--- config.mk ---
export PLATFORM = asap7
export DESIGN_NAME = fsm_control_unit
export DESIGN_NICKNAME = d
export VERILOG_FILES = /design/src/rtl/fsm_control_unit.sv
export SDC_FILE = /design/constraint.sdc
export NUM_CORES = 1
export LEC_CHECK = 0
export BUFFER_PORTS_ARGS = -buffer_cell BUFx3_ASAP7_75t_R
export CAP_MARGIN = 20
export CORE_ASPECT_RATIO = 1.1
export CORE_UTILIZATION = 48
export CORNER = BC
export DETAILED_ROUTE_END_ITERATION = 7
export PLACE_DENSITY = 0.8
export SKIP_CTS_REPAIR_TIMING = 1
export SLEW_MARGIN = 20
export SYNTH_ARGS = -nofsm -noshare
export SYNTH_HDL_FRONTEND = slang
export SYNTH_SLANG_ARGS = --single-unit
export TNS_END_PERCENT = 10
--- constraint.sdc ---
# times in ps, capacitances in fF
create_clock -name clk -period 200 [get_ports clk]
set_clock_uncertainty 15 [all_clocks]
set_input_delay 10 -clock clk [delete_from_list [all_inputs] [get_ports clk]]
set_output_delay 10 -clock clk [all_outputs]
set_load 2 [all_outputs]
--- src/rtl/fsm_control_unit.sv ---
// Multicycle control unit for the 32-bit RISC core.
// Walks fetch/decode/execute/memory/writeback states from the IR opcode and
// drives every datapath select and enable from registered per-state values.
module fsm_control_unit #(
  parameter int OPCODE_SIZE      = 4,
  parameter int ALU_CONTROL_SIZE = 4
) (
  input  logic                        clk,
  input  logic                        reboot,
  input  logic [OPCODE_SIZE-1:0]      opcode,
  input  logic                        zero_flag,
  output logic                        MemRead,
  output logic                        MemWrite,
  output logic                        ALUSrcA,
  output logic                        IorD,
  output logic                        IRWrite,
  output logic [1:0]                  ALUSrcB,
  output logic [ALU_CONTROL_SIZE-1:0] ALUOp,
  output logic                        PCWrite,
  output logic [1:0]                  PCSource,
  output logic                        RegWrite,
  output logic                        MemtoReg,
  output logic                        writeback_alu_enable,
  output logic [3:0]                  state
);

  typedef enum logic [3:0] {
    FETCH   = 4'd0,
    DECODE  = 4'd1,
    EXEC_R  = 4'd2,
    EXEC_I  = 4'd3,
    ALU_WB  = 4'd4,
    MEM_RD  = 4'd5,
    LOAD_WB = 4'd6,
    MEM_WR  = 4'd7,
    BRANCH  = 4'd8,
    JUMP    = 4'd9,
    HALT    = 4'd10
  } state_t;

  localparam logic [OPCODE_SIZE-1:0] OP_ADD  = OPCODE_SIZE'(0);
  localparam logic [OPCODE_SIZE-1:0] OP_SUB  = OPCODE_SIZE'(1);
  localparam logic [OPCODE_SIZE-1:0] OP_AND  = OPCODE_SIZE'(2);
  localparam logic [OPCODE_SIZE-1:0] OP_OR   = OPCODE_SIZE'(3);
  localparam logic [OPCODE_SIZE-1:0] OP_XOR  = OPCODE_SIZE'(4);
  localparam logic [OPCODE_SIZE-1:0] OP_ADDI = OPCODE_SIZE'(5);
  localparam logic [OPCODE_SIZE-1:0] OP_LW   = OPCODE_SIZE'(6);
  localparam logic [OPCODE_SIZE-1:0] OP_SW   = OPCODE_SIZE'(7);
  localparam logic [OPCODE_SIZE-1:0] OP_BEQ  = OPCODE_SIZE'(8);
  localparam logic [OPCODE_SIZE-1:0] OP_JMP  = OPCODE_SIZE'(9);
  localparam logic [OPCODE_SIZE-1:0] OP_HALT = OPCODE_SIZE'(15);

  localparam logic [ALU_CONTROL_SIZE-1:0] ALU_ADD = ALU_CONTROL_SIZE'(0);
  localparam logic [ALU_CONTROL_SIZE-1:0] ALU_SUB = ALU_CONTROL_SIZE'(1);

  state_t                        state_q, state_d;
  logic                          mem_read_q, mem_read_d;
  logic                          mem_write_q, mem_write_d;
  logic                          alu_src_a_q, alu_src_a_d;
  logic                          i_or_d_q, i_or_d_d;
  logic                          ir_write_q, ir_write_d;
  logic [1:0]                    alu_src_b_q, alu_src_b_d;
  logic [ALU_CONTROL_SIZE-1:0]   alu_op_q, alu_op_d;
  logic                          pc_write_q, pc_write_d;
  logic                          branch_q, branch_d;
  logic [1:0]                    pc_source_q, pc_source_d;
  logic                          reg_write_q, reg_write_d;
  logic                          mem_to_reg_q, mem_to_reg_d;
  logic                          wb_alu_en_q, wb_alu_en_d;

  // Next-state sequencing; the opcode is only looked at while in DECODE.
  always_comb begin
    state_d = FETCH;
    case (state_q)
      FETCH:   state_d = DECODE;
      DECODE: begin
        case (opcode)
          OP_ADD, OP_SUB, OP_AND, OP_OR, OP_XOR: state_d = EXEC_R;
          OP_ADDI: state_d = EXEC_I;
          OP_LW:   state_d = MEM_RD;
          OP_SW:   state_d = MEM_WR;
          OP_BEQ:  state_d = BRANCH;
          OP_JMP:  state_d = JUMP;
          OP_HALT: state_d = HALT;
          default: state_d = FETCH;
        endcase
      end
      EXEC_R:  state_d = ALU_WB;
      EXEC_I:  state_d = ALU_WB;
      MEM_RD:  state_d = LOAD_WB;
      HALT:    state_d = HALT;
      default: state_d = FETCH;
    endcase
  end

  // Output values for the state being entered, so they register alongside it.
  always_comb begin
    mem_read_d   = 1'b0;
    mem_write_d  = 1'b0;
    alu_src_a_d  = 1'b0;
    i_or_d_d     = 1'b0;
    ir_write_d   = 1'b0;
    alu_src_b_d  = 2'b00;
    alu_op_d     = ALU_ADD;
    pc_write_d   = 1'b0;
    branch_d     = 1'b0;
    pc_source_d  = 2'b00;
    reg_write_d  = 1'b0;
    mem_to_reg_d = 1'b0;
    wb_alu_en_d  = 1'b0;
    case (state_d)
      FETCH: begin
        ir_write_d  = 1'b1;
        pc_write_d  = 1'b1;
        alu_src_b_d = 2'b01;
      end
      EXEC_R: begin
        alu_src_a_d = 1'b1;
        alu_op_d    = ALU_CONTROL_SIZE'(opcode[2:0]);
      end
      EXEC_I: begin
        alu_src_a_d = 1'b1;
        alu_src_b_d = 2'b10;
      end
      ALU_WB: begin
        reg_write_d = 1'b1;
        wb_alu_en_d = 1'b1;
      end
      MEM_RD: begin
        alu_src_a_d = 1'b1;
        alu_src_b_d = 2'b10;
        i_or_d_d    = 1'b1;
        mem_read_d  = 1'b1;
      end
      LOAD_WB: begin
        reg_write_d  = 1'b1;
        mem_to_reg_d = 1'b1;
      end
      MEM_WR: begin
        alu_src_a_d = 1'b1;
        alu_src_b_d = 2'b10;
        i_or_d_d    = 1'b1;
        mem_write_d = 1'b1;
      end
      BRANCH: begin
        alu_src_a_d = 1'b1;
        alu_op_d    = ALU_SUB;
        pc_source_d = 2'b01;
        branch_d    = 1'b1;
      end
      JUMP: begin
        pc_write_d  = 1'b1;
        pc_source_d = 2'b10;
      end
      default: ;
    endcase
  end

  // State and output registers; reset preloads the FETCH outputs so the
  // first cycle after reboot releases already drives the fetch.
  always_ff @(posedge clk or negedge reboot) begin
    if (!reboot) begin
      state_q      <= FETCH;
      mem_read_q   <= 1'b0;
      mem_write_q  <= 1'b0;
      alu_src_a_q  <= 1'b0;
      i_or_d_q     <= 1'b0;
      ir_write_q   <= 1'b1;
      alu_src_b_q  <= 2'b01;
      alu_op_q     <= ALU_ADD;
      pc_write_q   <= 1'b1;
      branch_q     <= 1'b0;
      pc_source_q  <= 2'b00;
      reg_write_q  <= 1'b0;
      mem_to_reg_q <= 1'b0;
      wb_alu_en_q  <= 1'b0;
    end else begin
      state_q      <= state_d;
      mem_read_q   <= mem_read_d;
      mem_write_q  <= mem_write_d;
      alu_src_a_q  <= alu_src_a_d;
      i_or_d_q     <= i_or_d_d;
      ir_write_q   <= ir_write_d;
      alu_src_b_q  <= alu_src_b_d;
      alu_op_q     <= alu_op_d;
      pc_write_q   <= pc_write_d;
      branch_q     <= branch_d;
      pc_source_q  <= pc_source_d;
      reg_write_q  <= reg_write_d;
      mem_to_reg_q <= mem_to_reg_d;
      wb_alu_en_q  <= wb_alu_en_d;
    end
  end

  // While reboot is low every output is forced to zero (ALUOp=ADD); the
  // branch PC load is qualified by the live zero flag.
  assign MemRead              = reboot & mem_read_q;
  assign MemWrite             = reboot & mem_write_q;
  assign ALUSrcA              = reboot & alu_src_a_q;
  assign IorD                 = reboot & i_or_d_q;
  assign IRWrite              = reboot & ir_write_q;
  assign ALUSrcB              = reboot ? alu_src_b_q : 2'b00;
  assign ALUOp                = reboot ? alu_op_q : ALU_ADD;
  assign PCWrite              = reboot & (pc_write_q | (branch_q & zero_flag));
  assign PCSource             = reboot ? pc_source_q : 2'b00;
  assign RegWrite             = reboot & reg_write_q;
  assign MemtoReg             = reboot & mem_to_reg_q;
  assign writeback_alu_enable = reboot & wb_alu_en_q;
  assign state                = state_q;

endmodule

## Word level (Yosys, flattened, before mapping)

Memories as Yosys holds them, arrays and structs flattened.
Index checks and enable logic that the tools add are counted.

| storage, ports and cells | value |
|---|---|
| register bits | 22 |
| ROM bits | 64 |
| logic and storage cells | 64 |
| memories kept | 1 |

| operators by class | value |
|---|---|
| equal/unequal tests | 13 |
| mux-type cells | 17 |
| bitwise operators | 11 |
| reductions and logical operators | 8 |

Memory list:

| name | words | bits a word | read ports | clocked after memory_dff | write ports | RTL line | text |
|---|---|---|---|---|---|---|---|
| (name not given) | 16 | 4 | 1 | 0 | 0 | 77 | `case (opcode)` |

Operators with widths:

| kind | count |
|---|---|
| == test 4 x 3 -> 1 bit, second input constant | 5 |
| one-hot mux 4 bit (5 select lines) | 1 |
| == test 4 x 2 -> 1 bit, second input constant | 4 |
| == test 4 bit, second input constant | 3 |
| AND 1 bit | 10 |
| two-way mux 1 bit | 10 |
| logical NOT 4 bit | 2 |
| one-hot mux 2 bit (2 select lines) | 2 |
| OR reduction 2 bit | 4 |
| one-hot mux 3 bit (2 select lines) | 1 |
| OR reduction 5 bit | 1 |
| == test 4 x 1 -> 1 bit, second input constant | 1 |
| two-way mux 2 bit | 2 |
| two-way mux 4 bit | 1 |
| OR reduction 3 bit | 1 |
| bitwise OR 1 bit | 1 |

## Depth between registers and ports, before layout

| logic depth | value |
|---|---|
| depth in word-level cells | 6 |
| gate-level depth with buffers | 7 |

## Worst setup path before layout

No wires, ideal clock.

| path | value |
|---|---|
| kind | register -> register |
| from | reg state_q[2] (netlist: state[2]) |
| to | reg alu_op_q[0] |
| library setup time | 14.7 ps |
| arrival | 175.5 ps |
| setup slack | -5.2 ps |
| cell stages (with the launch flop) | 7 |
| clock period less this slack | 205.2 ps |
| path through | DFFASRHQNx1 > INVx4 > OR4x2 > OA21x2 > INVx5 > AND5x1 > OA21x2 |

| between the ends | value |
|---|---|
| cells in the longest elaborated chain, start to end | 5 |

Ends and longest elaborated chain:

| what | RTL line | text |
|---|---|---|
| start: declaration | 56 | `state_t state_q, state_d;` |
| start signal: assignment | 178 | `state_q <= state_d;` |
| == test 4 x 2 -> 1 bit | 74 | `case (state_q)` |
| OR reduction 2 bit (no source line) | - |  |
| one-hot mux 4 bit (5 select lines) (*) | 74 |  |
| named net state_d[1] | 56 |  |
| == test 4 bit / == test 4 x 2 -> 1 bit (equally long branches) | 111 | `case (state_d)` |
| one-hot mux 3 bit (2 select lines) (*) | 111 |  |
| named net alu_op_d[0] | 63 | `logic [ALU_CONTROL_SIZE-1:0] alu_op_q, alu_op_d;` |
| end signal: assignment | 185 | `alu_op_q <= alu_op_d;` |
| end: declaration | 63 |  |

The timed path passes the listed nets; every way through them passes the cells marked *.

## Final worst setup path

| path | value |
|---|---|
| from | reg state_q[2] (netlist: state[2]) |
| to | reg alu_src_b_q[1] |

| between the ends | value |
|---|---|
| cells in the longest elaborated chain, start to end | 6 |

Ends and longest elaborated chain:

| what | RTL line | text |
|---|---|---|
| == test 4 x 2 -> 1 bit | 74 |  |
| OR reduction 2 bit (no source line) | - |  |
| one-hot mux 4 bit (5 select lines) (*) | 74 |  |
| named net state_d[1] | 56 |  |
| == test 4 x 3 -> 1 bit / == test 4 x 2 -> 1 bit (equally long branches) | 111 |  |
| OR reduction 3 bit (no source line) | - |  |
| one-hot mux 2 bit (2 select lines) (*) | 111 |  |
| named net alu_src_b_d[1] | 62 | `logic [1:0] alu_src_b_q, alu_src_b_d;` |
| end signal: assignment | 184 | `alu_src_b_q <= alu_src_b_d;` |
| end: declaration | 62 |  |

Marked as above.

==> impl_results.md <==
* Status: completed
* Critical Path Source Type: flip-flop
* CTS root buf: BUFx2
* P_leak at ~12 nW
* CP delay by family, top: simple AND/OR/NAND/NOR gates
* Hpwl dp at between 150 and 200 um
* Final GP Congestion at 0.500
* N_diodes at 0
* Avg Vias per Cell at a little over 5
* WL/cell at approximately 1.2 um
* Fin util at around 70%
* Final setup violation count at 0
* First-pass GRT wire length at a little over 400 um
* Vias in the first global route at between 900 and 1000
* Area delta synth->final at 39.9%
* Worst Setup SP: state[2]$_DFF_PN0_
* Die width at between 7 and 8 um
* Iter 0 DRT Violations at 30
* Pwr dens at about 8500 nW/um^2
* Max cap viols at 0
* Crit-path max cell delay at approximately 56 ps
* Leading cell type by number of instances after synthesis: INVx1
* Final min period at just under 200 ps
* Worst path buffer plus inverter count at 2
* Post-Syn Instances at 106
* Post-synthesis cell area at ~14 um^2
* Post-synthesis sequential area ratio at about half
* Synth area leaders: DFFASRHQNx1 (50%), AND2x2 (12%), INVx1 (6.7%), AND3x1 (2.4%), AND4x2 (2.4%)
* Antenna viol nets, final at 0
* Peak VDD IR at approximately 4.7 mV
* H-tree Lvls at 1
* Worst R2R Path Depth at 6
* R2R Setup Slk at slightly below 5 ps
* Main flop type after synthesis: DFFASRHQNx1
* Starting density of the core at ~51%
* WP data required at between 200 and 250 ps
* Fraction of registers with async set/reset at 100%
* FP Rows at 20
* Die Height at between 7 and 8 um
* Fillers at approximately 150
* Critical path class: reg -> reg
* Grt ovf at 0
* I/O Buffers at 26
* Tcrit/Tclk final at 97.6%
* Mean post-synth cell area at about 0.14 um^2
* Area leader, netlist: DFFASRHQNx1
* # DRC at 0
* I/O pins at 28
* Worst r2r src: state[2]$_DFF_PN0_
* Synth top area share at about half
* Clock buffer depth at 2
* Nets at 174
* WP depth at 6
* Share of cells above drive strength 1 at slightly above 50%
* Crit-path cells: INVx4 -> OR4x2 -> OA21x2 -> INVx5 -> AND4x1 -> AO21x1
* Slowest cell on crit path: DFFASRHQNx1
* Core Area at around 28 um^2
* Crit-path max FO at 5
* HP Class: in -> async
* RSZ-0062 raised after global routing: false
* Vias at 1053
* Crit path arrival time at roughly 200 ps
* Highest Clock Rate at a little over 5000 MHz
* List of most frequent post-synthesis cells: INVx1 (22), AND2x2 (20), DFFASRHQNx1 (19)
* Ys Warns at 1
* Skew-Pair Late Insertion Delay at 33 ps
* CTS Buf Count at 3
* Synth Register Bits at 19
* Clock transition at path regs at about 22 ps
* DRT Pass-1 Iters at 2
* Final Hold Fails at 0
* CP endpoint kind: flip-flop
* Yosys cell types at 27
* Pwr Total at 171 uW
* Worst slew margin at slightly above 80%
* CTS tree: done
* # clock sinks at 19
* GRT Util Overall at 5.47%
* Final wirelength at about 240 um
* Pins Over Slew Limit at 0
* Slew @ Worst Pin at 61.0 ps
* Die footprint at about 56 um^2
* Largest net degree at the start of global routing at 35
-- power by group --
part / internal [mW] / switching [mW]
logic: 0.00828 / 0.0138
registers: 0.0809 / 0
clock network: 0.0268 / 0.0413
total: 0.116 / 0.0551
-- registers in the layout, indices dropped and copies added (netlist names) --
signal	cells
alu_op_q	3
alu_src_a_q	1
mem_read_q	1
mem_write_q	1
state	4
wb_alu_en_q	1
pc_source_q	1
mem_to_reg_q	1
reg_write_q	1
i_or_d_q	1
pc_write_q	1
alu_src_b_q	1
branch_q	1
ir_write_q	1
-- stage by stage --
stage	std cells	hold slack [ps]	instance area (um^2)	setup TNS (ps)	setup slack, ps
after floorplan	124	-30.8	15.3	-4.15	-1.88
after global placement	188	2.77	18.6	0	10.9
after detailed placement	188	3.45	18.6	0	6.64
after CTS	192	-33.0	18.9	0	3.14
after global routing	206	2.66	20.0	0	1.25
final	206	0.930	20.0	0	4.88
-- cells by family (layout without fill, tap and decap cells) --
family,Yosys count,after routing,share of synthesized area (%)
flip-flops,19,19,50.3
AO/OA/AOI/OAI,11,11,9.46
other,2,20,0.610
AND/OR/NAND/NOR,44,44,28.5
buffers and inverters,30,72,11.2
-- final timing paths --
kind | endpoint
worst min register to register | wb_alu_en_q$_DFF_PN0_
max in group asynchronous | ir_write_q$_DFF_PN1_
min in group clk | i_or_d_q$_DFF_PN0_
worst min-delay path | i_or_d_q$_DFF_PN0_
worst max-delay path | alu_src_b_q[1]$_DFF_PN0_
worst max register to register | alu_src_b_q[1]$_DFF_PN0_
-- worst min-delay path: stages --
cell and delay [ps]:
BUFx2 10, BUFx3 18, BUFx2 36
-- placed cells by master (no fill, tap or decap), drive strengths merged --
| cell | synthesis | layout |
|---|---|---|
| AND2 | 20 | 20 |
| AND3 | 5 | 5 |
| AND4 | 5 | 5 |
| AND5 | 2 | 2 |
| AO21 | 2 | 2 |
| AO31 | 1 | 1 |
| AOI211 | 1 | 1 |
| BUF | 5 | 47 |
| DFFASRHQN | 19 | 19 |
| INV | 25 | 25 |
| NAND2 | 3 | 3 |
| NOR2 | 2 | 2 |
| OA21 | 3 | 3 |
| OA211 | 2 | 2 |
| OAI21 | 2 | 2 |
| OR2 | 2 | 2 |
| OR3 | 3 | 3 |
| OR4 | 2 | 2 |
| TIEHI | 1 | 19 |
| TIELO | 1 | 1 |
-- per-layer routing --
layer  GRT usage, %  share of wire [%]  wire length [um]  vias to the layer above
M1                -                  -                 -                      428
M2             10.5                 33                79                      552
M3             11.7                 51               122                       59
M5             2.15                4.2                10                        0
M6                0                  0                 0                        0
M7                0                  0                 0                        -
M4             2.37                 11                26                       14
-- cell type report --
| cell class | count | area [um^2] | area share [%] |
|---|---|---|---|
| clock buffers | 4 | 0.292 | 1.45 |
| inverters | 25 | 1.22 | 6.11 |
| multi-input cells | 55 | 5.61 | 28.0 |
| flip-flops and latches | 19 | 7.20 | 35.9 |
| well taps | 40 | 1.17 | 5.82 |
| tie cells | 20 | 0.875 | 4.36 |
| repair buffers | 43 | 3.67 | 18.3 |
(Power assumes the default switching activity.)
